$ cat config.mk
export PLATFORM = asap7
export DESIGN_NAME = piccolo_round_engine
export DESIGN_NICKNAME = d
export VERILOG_FILES = /design/src/rtl/piccolo_round_engine.sv
export SDC_FILE = /design/constraint.sdc
export NUM_CORES = 1
export LEC_CHECK = 0
export BUFFER_PORTS_ARGS = -buffer_cell BUFx4_ASAP7_75t_R
export CAP_MARGIN = 20
export CORE_UTILIZATION = 29
export CORNER = WC
export CTS_BUF_LIST = BUFx2_ASAP7_75t_R BUFx4_ASAP7_75t_R BUFx8_ASAP7_75t_R
export DETAILED_ROUTE_END_ITERATION = 16
export HOLD_SLACK_MARGIN = 2.0
export PLACE_DENSITY = 0.6
export SYNTH_ARGS = -nofsm -noshare
export SYNTH_HDL_FRONTEND = slang
export SYNTH_SLANG_ARGS = --single-unit
export TNS_END_PERCENT = 50
$ cat constraint.sdc
# times in ps, capacitances in fF
create_clock -name clk -period 790 [get_ports clk]
set_input_delay 118.5 -clock clk [delete_from_list [all_inputs] [get_ports clk]]
set_output_delay 118.5 -clock clk [all_outputs]
set_load 0.5 [all_outputs]
$ cat src/rtl/piccolo_round_engine.sv
// Iterative Piccolo 64-bit block datapath: whitening, ROUNDS Feistel rounds with
// the byte round permutation, final whitening. Round keys are fetched by index.
module piccolo_round_engine #(
   parameter int ROUNDS      = 25,
   parameter int F_PER_CYCLE = 2
) (
   input  logic        clk,
   input  logic        rst_n,
   input  logic        in_valid,
   output logic        in_ready,
   input  logic [63:0] in_data,
   input  logic [63:0] in_wk,
   output logic [4:0]  rk_idx,
   input  logic [31:0] rk_data,
   output logic        out_valid,
   input  logic        out_ready,
   output logic [63:0] out_data
);

   // Handshake: a block transfers on a rising edge where in_valid && in_ready;
   // a result transfers on a rising edge where out_valid && out_ready. in_ready
   // is high only in IDLE, and out_valid/out_data hold steady until taken.

   localparam logic [4:0] LAST_ROUND = 5'(ROUNDS - 1);

   typedef enum logic [1:0] {
      S_IDLE = 2'd0,
      S_RUN  = 2'd1,
      S_DONE = 2'd2
   } state_t;

   state_t      state_q;
   logic [63:0] x_q;
   logic [31:0] wk23_q;
   logic [4:0]  round_q;
   logic        phase_q;

   function automatic logic [3:0] sbox(input logic [3:0] n);
      logic [3:0] s;
      case (n)
         4'h0: s = 4'he;  4'h1: s = 4'h4;  4'h2: s = 4'hb;  4'h3: s = 4'h2;
         4'h4: s = 4'h3;  4'h5: s = 4'h8;  4'h6: s = 4'h0;  4'h7: s = 4'h9;
         4'h8: s = 4'h1;  4'h9: s = 4'ha;  4'ha: s = 4'h7;  4'hb: s = 4'hf;
         4'hc: s = 4'h6;  4'hd: s = 4'hc;  4'he: s = 4'h5;  default: s = 4'hd;
      endcase
      return s;
   endfunction

   // Multiply by x in GF(2^4) modulo x^4+x+1.
   function automatic logic [3:0] mul2(input logic [3:0] a);
      return {a[2:0], 1'b0} ^ {2'b00, a[3], a[3]};
   endfunction

   function automatic logic [15:0] f_func(input logic [15:0] x);
      logic [3:0] a0, a1, a2, a3, y0, y1, y2, y3;
      a0 = sbox(x[15:12]);
      a1 = sbox(x[11:8]);
      a2 = sbox(x[7:4]);
      a3 = sbox(x[3:0]);
      y0 = mul2(a0) ^ mul2(a1) ^ a1 ^ a2 ^ a3;
      y1 = a0 ^ mul2(a1) ^ mul2(a2) ^ a2 ^ a3;
      y2 = a0 ^ a1 ^ mul2(a2) ^ mul2(a3) ^ a3;
      y3 = mul2(a0) ^ a0 ^ a1 ^ a2 ^ mul2(a3);
      return {sbox(y0), sbox(y1), sbox(y2), sbox(y3)};
   endfunction

   logic [15:0] f_a;
   logic [15:0] f_b;

   generate
      if (F_PER_CYCLE == 2) begin : g_f_dual
         assign f_a = f_func(x_q[63:48]);
         assign f_b = f_func(x_q[31:16]);
      end else begin : g_f_shared
         // One F serves X0 in phase 0 and X2 in phase 1.
         logic [15:0] f_shared;
         assign f_shared = f_func(phase_q ? x_q[31:16] : x_q[63:48]);
         assign f_a      = f_shared;
         assign f_b      = f_shared;
      end
   endgenerate

   logic        upd_x1;
   logic        upd_x3;
   logic [63:0] mixed;
   logic [63:0] permuted;

   always_comb begin
      upd_x1   = (F_PER_CYCLE == 2) || !phase_q;
      upd_x3   = (F_PER_CYCLE == 2) || phase_q;
      mixed    = x_q;
      if (upd_x1) mixed[47:32] = x_q[47:32] ^ f_a ^ rk_data[31:16];
      if (upd_x3) mixed[15:0]  = x_q[15:0]  ^ f_b ^ rk_data[15:0];
      // Bytes b0..b7 (b0 = MSB) become b2,b7,b4,b1,b6,b3,b0,b5.
      permuted = {mixed[47:40], mixed[7:0],   mixed[31:24], mixed[55:48],
                  mixed[15:8],  mixed[39:32], mixed[63:56], mixed[23:16]};
   end

   assign rk_idx = round_q;

   always_ff @(posedge clk or negedge rst_n) begin
      if (!rst_n) begin
         state_q   <= S_IDLE;
         in_ready  <= 1'b1;
         out_valid <= 1'b0;
         out_data  <= '0;
         x_q       <= '0;
         wk23_q    <= '0;
         round_q   <= '0;
         phase_q   <= 1'b0;
      end else begin
         case (state_q)
            S_IDLE: begin
               if (in_valid) begin
                  x_q      <= in_data ^ {in_wk[63:48], 16'h0000, in_wk[47:32], 16'h0000};
                  wk23_q   <= in_wk[31:0];
                  round_q  <= '0;
                  phase_q  <= 1'b0;
                  in_ready <= 1'b0;
                  state_q  <= S_RUN;
               end
            end
            S_RUN: begin
               if (upd_x3) begin
                  phase_q <= 1'b0;
                  if (round_q == LAST_ROUND) begin
                     out_data  <= mixed ^ {wk23_q[31:16], 16'h0000, wk23_q[15:0], 16'h0000};
                     out_valid <= 1'b1;
                     round_q   <= '0;
                     state_q   <= S_DONE;
                  end else begin
                     x_q     <= permuted;
                     round_q <= round_q + 5'd1;
                  end
               end else begin
                  x_q     <= mixed;
                  phase_q <= 1'b1;
               end
            end
            S_DONE: begin
               if (out_ready) begin
                  out_valid <= 1'b0;
                  in_ready  <= 1'b1;
                  state_q   <= S_IDLE;
               end
            end
            default: begin
               state_q  <= S_IDLE;
               in_ready <= 1'b1;
            end
         endcase
      end
   end

endmodule

==> impl_metrics.tcl, run 1 <==
set metrics [dict create \
    endpoint_kind "flip-flop" \
    dieArea_um2 803.6 \
    crit_buf_inv 0 \
    synth_common_cells "169 x DFFASRHQNx1, 150 x XNOR2x2, 131 x AO21x1" \
    finClkSkew_ps 7.710 \
    clock_path_buffers 2 \
    gp_congestion 0.5990 \
    crit_arrival_ps 775 \
    dp.cells 1988 \
    syn_inst 1403 \
    wire_per_inst_um 2.940 \
    routed_via_density 7.458 \
    cts_buffers 17 \
    multi_input_area_um2 124.6 \
    tritoncts "done" \
    clk_latency_ps 100 \
    post-dp-hpwl_mm 4.665 \
    synth_area_leader_cell "DFFASRHQNx1" \
    ys.flop_type "DFFASRHQNx1" \
    hold_slack_ps 21.71 \
    setup_viol 0 \
    area_growth_pct 19.48 \
    io_pins 235 \
    drtAntennaViolNets 0 \
    port_buffers 234 \
    tightest_slew_ps 280.2 \
    startpoint_type "flip-flop" \
    fin_nets 1929 \
    finalHoldViolations 0 \
    layout.area.seq_um2 64.06 \
    ys_warn_count 1 \
    clockRootBuffer "BUFx8" \
    path_max_fanout 11 \
    core_area_um2 688.7 \
    async_flop_share_pct 100.0 \
    rows 97 \
    grt_pass1_wl_mm 8.386 \
    slowest_stage "DFFASRHQNx1" \
    slew_headroom_pct 12.42 \
    cts-htree-levels 4 \
    vias 15070 \
    drc 0 \
    clkSinkCount 169 \
    fill_cells 3285 \
    drt-total-wl_mm 5.941 \
    diodes 0 \
    grt_max_degree 106 \
    min_path_type "in2async" \
    postCtsSetupRepairBufs 0 \
    fin_util_pct 34.92 \
    cp_slowest_stage_delay_ps 170 \
    fin_crit_sh_pct 89.46 \
    final_max_slew_viol_count 0 \
    cp_common_cell "XNOR2x2" \
    drtPass1Iterations 4 \
    track_usage_pct 8.747 \
    cp.required_ps 859 \
    syn-cell-area_um2 201.3 \
    yosys-top-cells-area "DFFASRHQNx1 32%, XNOR2x2 12%, XOR2x2 7.6%, AO21x1 5.7%, OA211x2 4.1%" \
    period_needed_ps 706.8 \
    fmax_mhz 1415 \
    cts_resized 0 \
    ys_seq_elements 169 \
    yosysMostFrequentCell "DFFASRHQNx1" \
    critical_path_class "reg2reg" \
    ys_seq_area_share_pct 31.82 \
    yosys.area.top_type_share_pct 31.82 \
    clk_pin_slew_ps 29 \
    final_cell_count_no_fill 2021 \
    postSynthAreaPerCell_um2 0.1435 \
    die_w_um 28.35 \
    initial_core_util_pct 29.23 \
    maxCapViolations 0 \
    cp_top_family "XOR/XNOR gates" \
    holdBufCountCts 0 \
    fp.dieH_um 28.35 \
    first_global_vias 12970 \
    tns_ps 0 \
    status "completed" \
    rsz0062_at_grt "false" \
    ys_types 42 \
    cp_cell_sequence "AND2x2, XNOR2x2, XNOR2x1, XNOR2x2, XOR2x2, OR5x1, OA211x2, NAND3x1, AO31x2" \
    drive_above_1_share_pct 45.50 \
    drtIter0Drc 386 \
    grt_remaining_overflow 0 \
]
-- stage by stage --
| stage | worst slack, ps | cell area (um^2) |
|---|---|---|
| floorplan | 132.5 | 208.7 |
| global placement | 96.56 | 234.5 |
| global route | 69.03 | 240.5 |
| detailed placement | 90.56 | 234.5 |
| CTS | 85.80 | 240.1 |
| finish | 83.25 | 240.5 |
-- per-layer routing --
metal | track usage (%) | vias up | routed length [um] | share of wire, %
M1 | - | 5332 | - | -
M2 | 22.02 | 8569 | 2454 | 41
M3 | 15.80 | 1026 | 2624 | 44
M4 | 3.356 | 145 | 693 | 12
M5 | 1.925 | 0 | 169 | 2.8
M6 | 0 | 0 | 0 | 0
M7 | 0 | - | 0 | 0
-- flip-flops by register name, indices dropped and copies added, names as in the netlist --
signal,flops
wk23_q,32
out_valid,1
x_q,64
out_data,64
rk_idx,5
state_q,2
in_ready,1
-- area by class of cell --
| class | count | area share, % |
|---|---|---|
| sequential | 169 | 26.63 |
| clock inverter | 14 | 1.000 |
| tie | 169 | 3.073 |
| tap | 243 | 2.946 |
| inverter | 108 | 1.976 |
| multi-input combinational | 1032 | 51.78 |
| clock buffer | 18 | 1.309 |
| timing repair buffer | 268 | 11.28 |
-- worst paths after layout --
path,start,endpoint,slack (ps),cells after the start
min reg2reg,x_q[4]$_DFFE_PN0P_,x_q[4]$_DFFE_PN0P_,86,1
max reg2reg,x_q[49]$_DFFE_PN0P_,out_data[44]$_DFFE_PN0P_,83,9
max in group asynchronous,rst_n,out_data[10]$_DFFE_PN0P_,518,3
min in group clk,in_wk[17],wk23_q[17]$_DFFE_PN0P_,57,2
max,x_q[49]$_DFFE_PN0P_,out_data[44]$_DFFE_PN0P_,83,9
min,rst_n,wk23_q[20]$_DFFE_PN0P_,22,1
-- kinds of logic after synthesis --
kind of cell | Yosys count | synth area share (%)
compound gates | 415 | 24.50
xor+xnor | 263 | 21.07
flops | 169 | 31.82
simple gates | 354 | 16.29
buf+inv | 201 | 6.286
other cells | 1 | 0.02173
-- worst reg2reg max path, stage by stage, from the launching register on --
cell,delay (ps)
DFFASRHQNx1,170
AND2x2,78
XNOR2x2,57
XNOR2x1,51
XNOR2x2,70
XOR2x2,53
OR5x1,68
OA211x2,61
NAND3x1,34
AO31x2,35
-- cells in the final DEF, fill, tap and decap left out, types with 12 or more instances in the layout --
master	n
AND2x2	61
DFFASRHQNx1	169
INVx1	106
OA31x2	12
AO31x2	15
BUFx8	19
OA21x2	73
BUFx2	24
OR4x1	14
XNOR2x2	150
NAND2x1	90
TIEHIx1	169
XNOR2x1	17
OA211x2	70
BUFx4	233
OR3x1	67
NOR2x1	44
AO21x1	131
AND4x1	13
AOI21x1	45
AND3x1	28
XOR2x2	96
Power of run 1 is left out: the tool's default activity adds up to more than one toggle a clock period on the data nets, which glitch-free logic cannot reach.
==> run 2, diff against run 1 <==
--- a/config.mk
+++ b/config.mk
@@ -7,12 +7,12 @@
 export LEC_CHECK = 0
 export BUFFER_PORTS_ARGS = -buffer_cell BUFx4_ASAP7_75t_R
 export CAP_MARGIN = 20
-export CORE_UTILIZATION = 29
+export CORE_UTILIZATION = 60
 export CORNER = WC
 export CTS_BUF_LIST = BUFx2_ASAP7_75t_R BUFx4_ASAP7_75t_R BUFx8_ASAP7_75t_R
 export DETAILED_ROUTE_END_ITERATION = 16
 export HOLD_SLACK_MARGIN = 2.0
-export PLACE_DENSITY = 0.6
+export PLACE_DENSITY = 0.95
 export SYNTH_ARGS = -nofsm -noshare
 export SYNTH_HDL_FRONTEND = slang
 export SYNTH_SLANG_ARGS = --single-unit
==> impl_metrics.tcl, run 2 (same netlist as run 1, synthesis figures left out) <==
set metrics [dict create \
    status "completed" \
    startpoint_type "flip-flop" \
    io_pins 235 \
    fin_nets 1918 \
    setup_viol 0 \
    vias 15410 \
    holdBufCountCts 0 \
    grt_max_degree 107 \
    dieArea_um2 412.8 \
    clock_path_buffers 2 \
    port_buffers 234 \
    fp.dieH_um 20.32 \
    drtAntennaViolNets 0 \
    layout_commonest_cell "BUFx4" \
    postCtsSetupRepairBufs 0 \
    cp_cell_sequence "INVx1, AO31x2, OR5x1, NAND2x1, XNOR2x2, XNOR2x1, OR4x1, NAND3x1, OA211x2" \
    area_growth_pct 17.12 \
    clkSinkCount 169 \
    first_global_vias 13910 \
    r2r_setup_slack_ps 63 \
    period_needed_ps 726.6 \
    wl_m4_um 962 \
    maxCapViolations 0 \
    core_area_um2 330.2 \
    track_usage_pct 15.19 \
    drive_above_1_share_pct 45.16 \
    drtPass1Iterations 4 \
    min_path_type "in2async" \
    finalHoldViolations 0 \
    tightest_slew_ps 250.9 \
    slew_headroom_pct 21.61 \
    clk_pin_slew_ps 31 \
    cts_buffers 17 \
    finClkSkew_ps 9.964 \
    clockRootBuffer "BUFx4" \
    worst_slack_ps 63.35 \
    drtIter0Drc 435 \
    die_w_um 20.32 \
    wire_per_inst_um 2.755 \
    final_cell_mix "234 x BUFx4, 169 x DFFASRHQNx1, 169 x TIEHIx1" \
    grt_remaining_overflow 0 \
    slowest_stage "DFFASRHQNx1" \
    initial_core_util_pct 60.97 \
    cp.required_ps 881 \
    critical_path_class "reg2reg" \
    drt-m2-wl_mm 1.608 \
    drc 0 \
    path_max_fanout 10 \
    endpoint_kind "flip-flop" \
    cts_resized 0 \
    crit_arrival_ps 818 \
    diodes 0 \
    fmax_mhz 1376 \
    tns_ps 0 \
    rsz0062_at_grt "false" \
    routed_via_density 8.104 \
    cp_slowest_stage_delay_ps 159 \
    post-dp-hpwl_mm 3.979 \
    cts-htree-levels 4 \
    rows 67 \
    wl_m3_mm 2.488 \
    place_ws_ps 92.69 \
    gp_congestion 0.6580 \
    top_regs "out_data x64, x_q x64, wk23_q x32" \
    drt-total-wl_mm 5.237 \
    clk_latency_ps 124 \
    grt_pass1_wl_mm 7.807 \
    final_max_slew_viol_count 0 \
    fin_crit_sh_pct 91.98 \
    tritoncts "done" \
]
## run 2: cell count changes in the layout (fill, tap and decap cells not counted), sizes merged
cell and delta:
BUF -11, CKINVDC -1, INV +1
## run 2: critical path, delay by kind of cell, from the launching register on
| kind | cells | cell delay, ps |
|---|---|---|
| simple gates | 4 | 244 |
| flops | 1 | 159 |
| xor+xnor | 2 | 134 |
| compound gates | 2 | 82 |
| buf+inv | 1 | 72 |
## run 2: per-layer routing
| metal | share of wire (%) | vias up | global-route usage, % |
|---|---|---|---|
| M7 | 0 | - | 0 |
| M6 | 0.11 | 0 | 0 |
| M5 | 3.2 | 6 | 3.349 |
| M4 | 18 | 187 | 5.926 |
| M3 | 48 | 1652 | 30.02 |
| M2 | 31 | 8245 | 35.20 |
| M1 | - | 5315 | - |
## run 2: path summary, 6_finish.rpt
check	cells past startpoint	startpoint	to
max in group asynchronous	3	rst_n	out_data[30]$_DFFE_PN0P_
min reg2reg	1	x_q[40]$_DFFE_PN0P_	x_q[40]$_DFFE_PN0P_
max reg2reg	9	x_q[63]$_DFFE_PN0P_	out_data[37]$_DFFE_PN0P_
min in group clk	2	in_wk[23]	wk23_q[23]$_DFFE_PN0P_
min	2	rst_n	out_data[3]$_DFFE_PN0P_
max	9	x_q[63]$_DFFE_PN0P_	out_data[37]$_DFFE_PN0P_
## run 2: cell type report
class | instances | area, um^2
Clock inverter | 14 | 2.245
Timing Repair Buffer | 257 | 25.89
Tap cell | 134 | 3.907
Fill cell | 1444 | 94.39
Clock buffer | 18 | 2.974
Sequential cell | 169 | 64.06
Multi-Input combinational cell | 1032 | 124.6
Tie cell | 169 | 7.392
Inverter | 108 | 4.753
## run 2: metrics by stage
stage / std cells / utilization [%] / area [um^2] / hold slack (ps)
final: 1901 / 71.41 / 235.8 / 25.91
after global routing: 1901 / 71.41 / 235.8 / 20.40
after CTS: 1900 / 71.39 / 235.7 / 6.374
after detailed placement: 1868 / 69.81 / 230.5 / 88.01
after global placement: 1868 / 69.81 / 230.5 / 86.50
after floorplan: 1571 / - / 208.7 / 75.66
Power of run 2 is left out for the same reason.
==> run 3, diff against run 2 <==
--- a/config.mk
+++ b/config.mk
@@ -7,9 +7,8 @@
 export LEC_CHECK = 0
 export BUFFER_PORTS_ARGS = -buffer_cell BUFx4_ASAP7_75t_R
 export CAP_MARGIN = 20
-export CORE_UTILIZATION = 60
+export CORE_UTILIZATION = 59
 export CORNER = WC
-export CTS_BUF_LIST = BUFx2_ASAP7_75t_R BUFx4_ASAP7_75t_R BUFx8_ASAP7_75t_R
 export DETAILED_ROUTE_END_ITERATION = 16
 export HOLD_SLACK_MARGIN = 2.0
 export PLACE_DENSITY = 0.95
==> impl_metrics.tcl, run 3 (same netlist as run 1, synthesis figures left out) <==
set metrics [dict create \
    cp.required_ps 888 \
    drive_above_1_share_pct 45.22 \
    cp_cell_sequence "INVx1, AO31x2, OR5x1, NAND2x1, XNOR2x2, XNOR2x1, AO22x1, OA21x2, OA31x2" \
    routed_via_density 8.104 \
    vias 15440 \
    area_growth_pct 17.90 \
    dieArea_um2 419.1 \
    postCtsSetupRepairBufs 0 \
    clk_latency_ps 133 \
    drtPass1Iterations 5 \
    status "completed" \
    port_buffers 234 \
    slew_headroom_pct 26.01 \
    crit_arrival_ps 823 \
    track_usage_pct 14.97 \
    initial_core_util_pct 59.55 \
    fin_nets 1920 \
    first_global_vias 13750 \
    startpoint_type "flip-flop" \
    post-dp-hpwl_mm 4.002 \
    grt_pass1_wl_mm 7.723 \
    period_needed_ps 725.5 \
    gp_congestion 0.6685 \
    clock_path_buffers 2 \
    drc 0 \
    finClkSkew_ps 9.589 \
    tightest_slew_ps 236.8 \
    endpoint_kind "flip-flop" \
    rows 68 \
    final_cell_mix "234 x BUFx4, 169 x DFFASRHQNx1, 169 x TIEHIx1" \
    drt-total-wl_mm 5.229 \
    drtIter0Drc 400 \
    layout_commonest_cell "BUFx4" \
    grt_remaining_overflow 0 \
    core_area_um2 338.1 \
    top_regs "out_data x64, x_q x64, wk23_q x32" \
    fill_cells 1423 \
    r2r_setup_slack_ps 64 \
    tns_ps 0 \
    io_pins 235 \
    diodes 0 \
    die_w_um 20.47 \
    fin_crit_sh_pct 91.84 \
    rsz0062_at_grt "false" \
    setup_viol 0 \
    maxCapViolations 0 \
    critical_path_class "reg2reg" \
    fmax_mhz 1378 \
    cts-htree-levels 4 \
    clockRootBuffer "BUFx4" \
    final_max_slew_viol_count 0 \
    path_max_fanout 10 \
    tritoncts "done" \
    finalHoldViolations 0 \
    min_path_type "in2async" \
    drtAntennaViolNets 0 \
    grt_max_degree 76 \
    clkSinkCount 169 \
    cts_buffers 17 \
    wire_per_inst_um 2.745 \
    slowest_stage "DFFASRHQNx1" \
    clk_pin_slew_ps 28 \
    cp_slowest_stage_delay_ps 155 \
    fp.dieH_um 20.47 \
]
-- run 3: through the flow --
step	hold WS, ps	util (%)	instance area, um^2	setup slack [ps]	std cells
after floorplan	75.66	-	208.7	132.5	1571
after global placement	86.27	68.26	230.8	111.8	1872
after detailed placement	87.74	68.26	230.8	95.94	1872
after CTS	22.33	70.20	237.3	85.01	1905
after global routing	14.33	70.20	237.3	61.53	1905
final	16.96	70.20	237.3	64.48	1905
-- run 3: layout make-up --
class                           count  area [um^2]  area share (%)
Multi-Input combinational cell   1032        124.6           52.48
Sequential cell                   169        64.06           26.99
Timing Repair Buffer              259        26.10           11.00
Tie cell                          169        7.392           3.114
Inverter                          108        4.753           2.003
Tap cell                          136        3.966           1.671
Clock buffer                       18        3.543           1.493
Clock inverter                     14        2.974           1.253
-- run 3: layer usage --
layer / wire, um / global-route usage, % / vias up
M3: 2425 / 29.00 / 1709
M2: 1555 / 34.60 / 8221
M6: 12 / 0.2900 / 2
M5: 180 / 3.531 / 8
M7: 11 / 0.2723 / -
M4: 1044 / 6.210 / 187
M1: - / - / 5311
-- run 3: worst paths after layout --
kind,endpoint,depth (start not counted),from
max reg2reg,out_data[36]$_DFFE_PN0P_,9,x_q[63]$_DFFE_PN0P_
max in group asynchronous,in_ready$_DFFE_PN1P_,3,rst_n
min in group clk,wk23_q[22]$_DFFE_PN0P_,2,in_wk[22]
min,x_q[33]$_DFFE_PN0P_,2,rst_n
max,out_data[36]$_DFFE_PN0P_,9,x_q[63]$_DFFE_PN0P_
min reg2reg,x_q[40]$_DFFE_PN0P_,1,x_q[40]$_DFFE_PN0P_
-- run 3: what timing repair did --
item,CTS,global route
hold buffers,1,0
resized for setup,0,0
hold endpoints to repair,2,0
endpoints found under the setup margin,0,0
-- run 3: critical path, delay by kind of cell, from the launching register on --
kind / cells / cell delay [ps]
AO/OA/AOI/OAI: 4 / 192
buffers and inverters: 1 / 65
XOR/XNOR: 2 / 135
AND/OR/NAND/NOR: 2 / 141
flip-flops: 1 / 155
Power of run 3 is left out for the same reason.
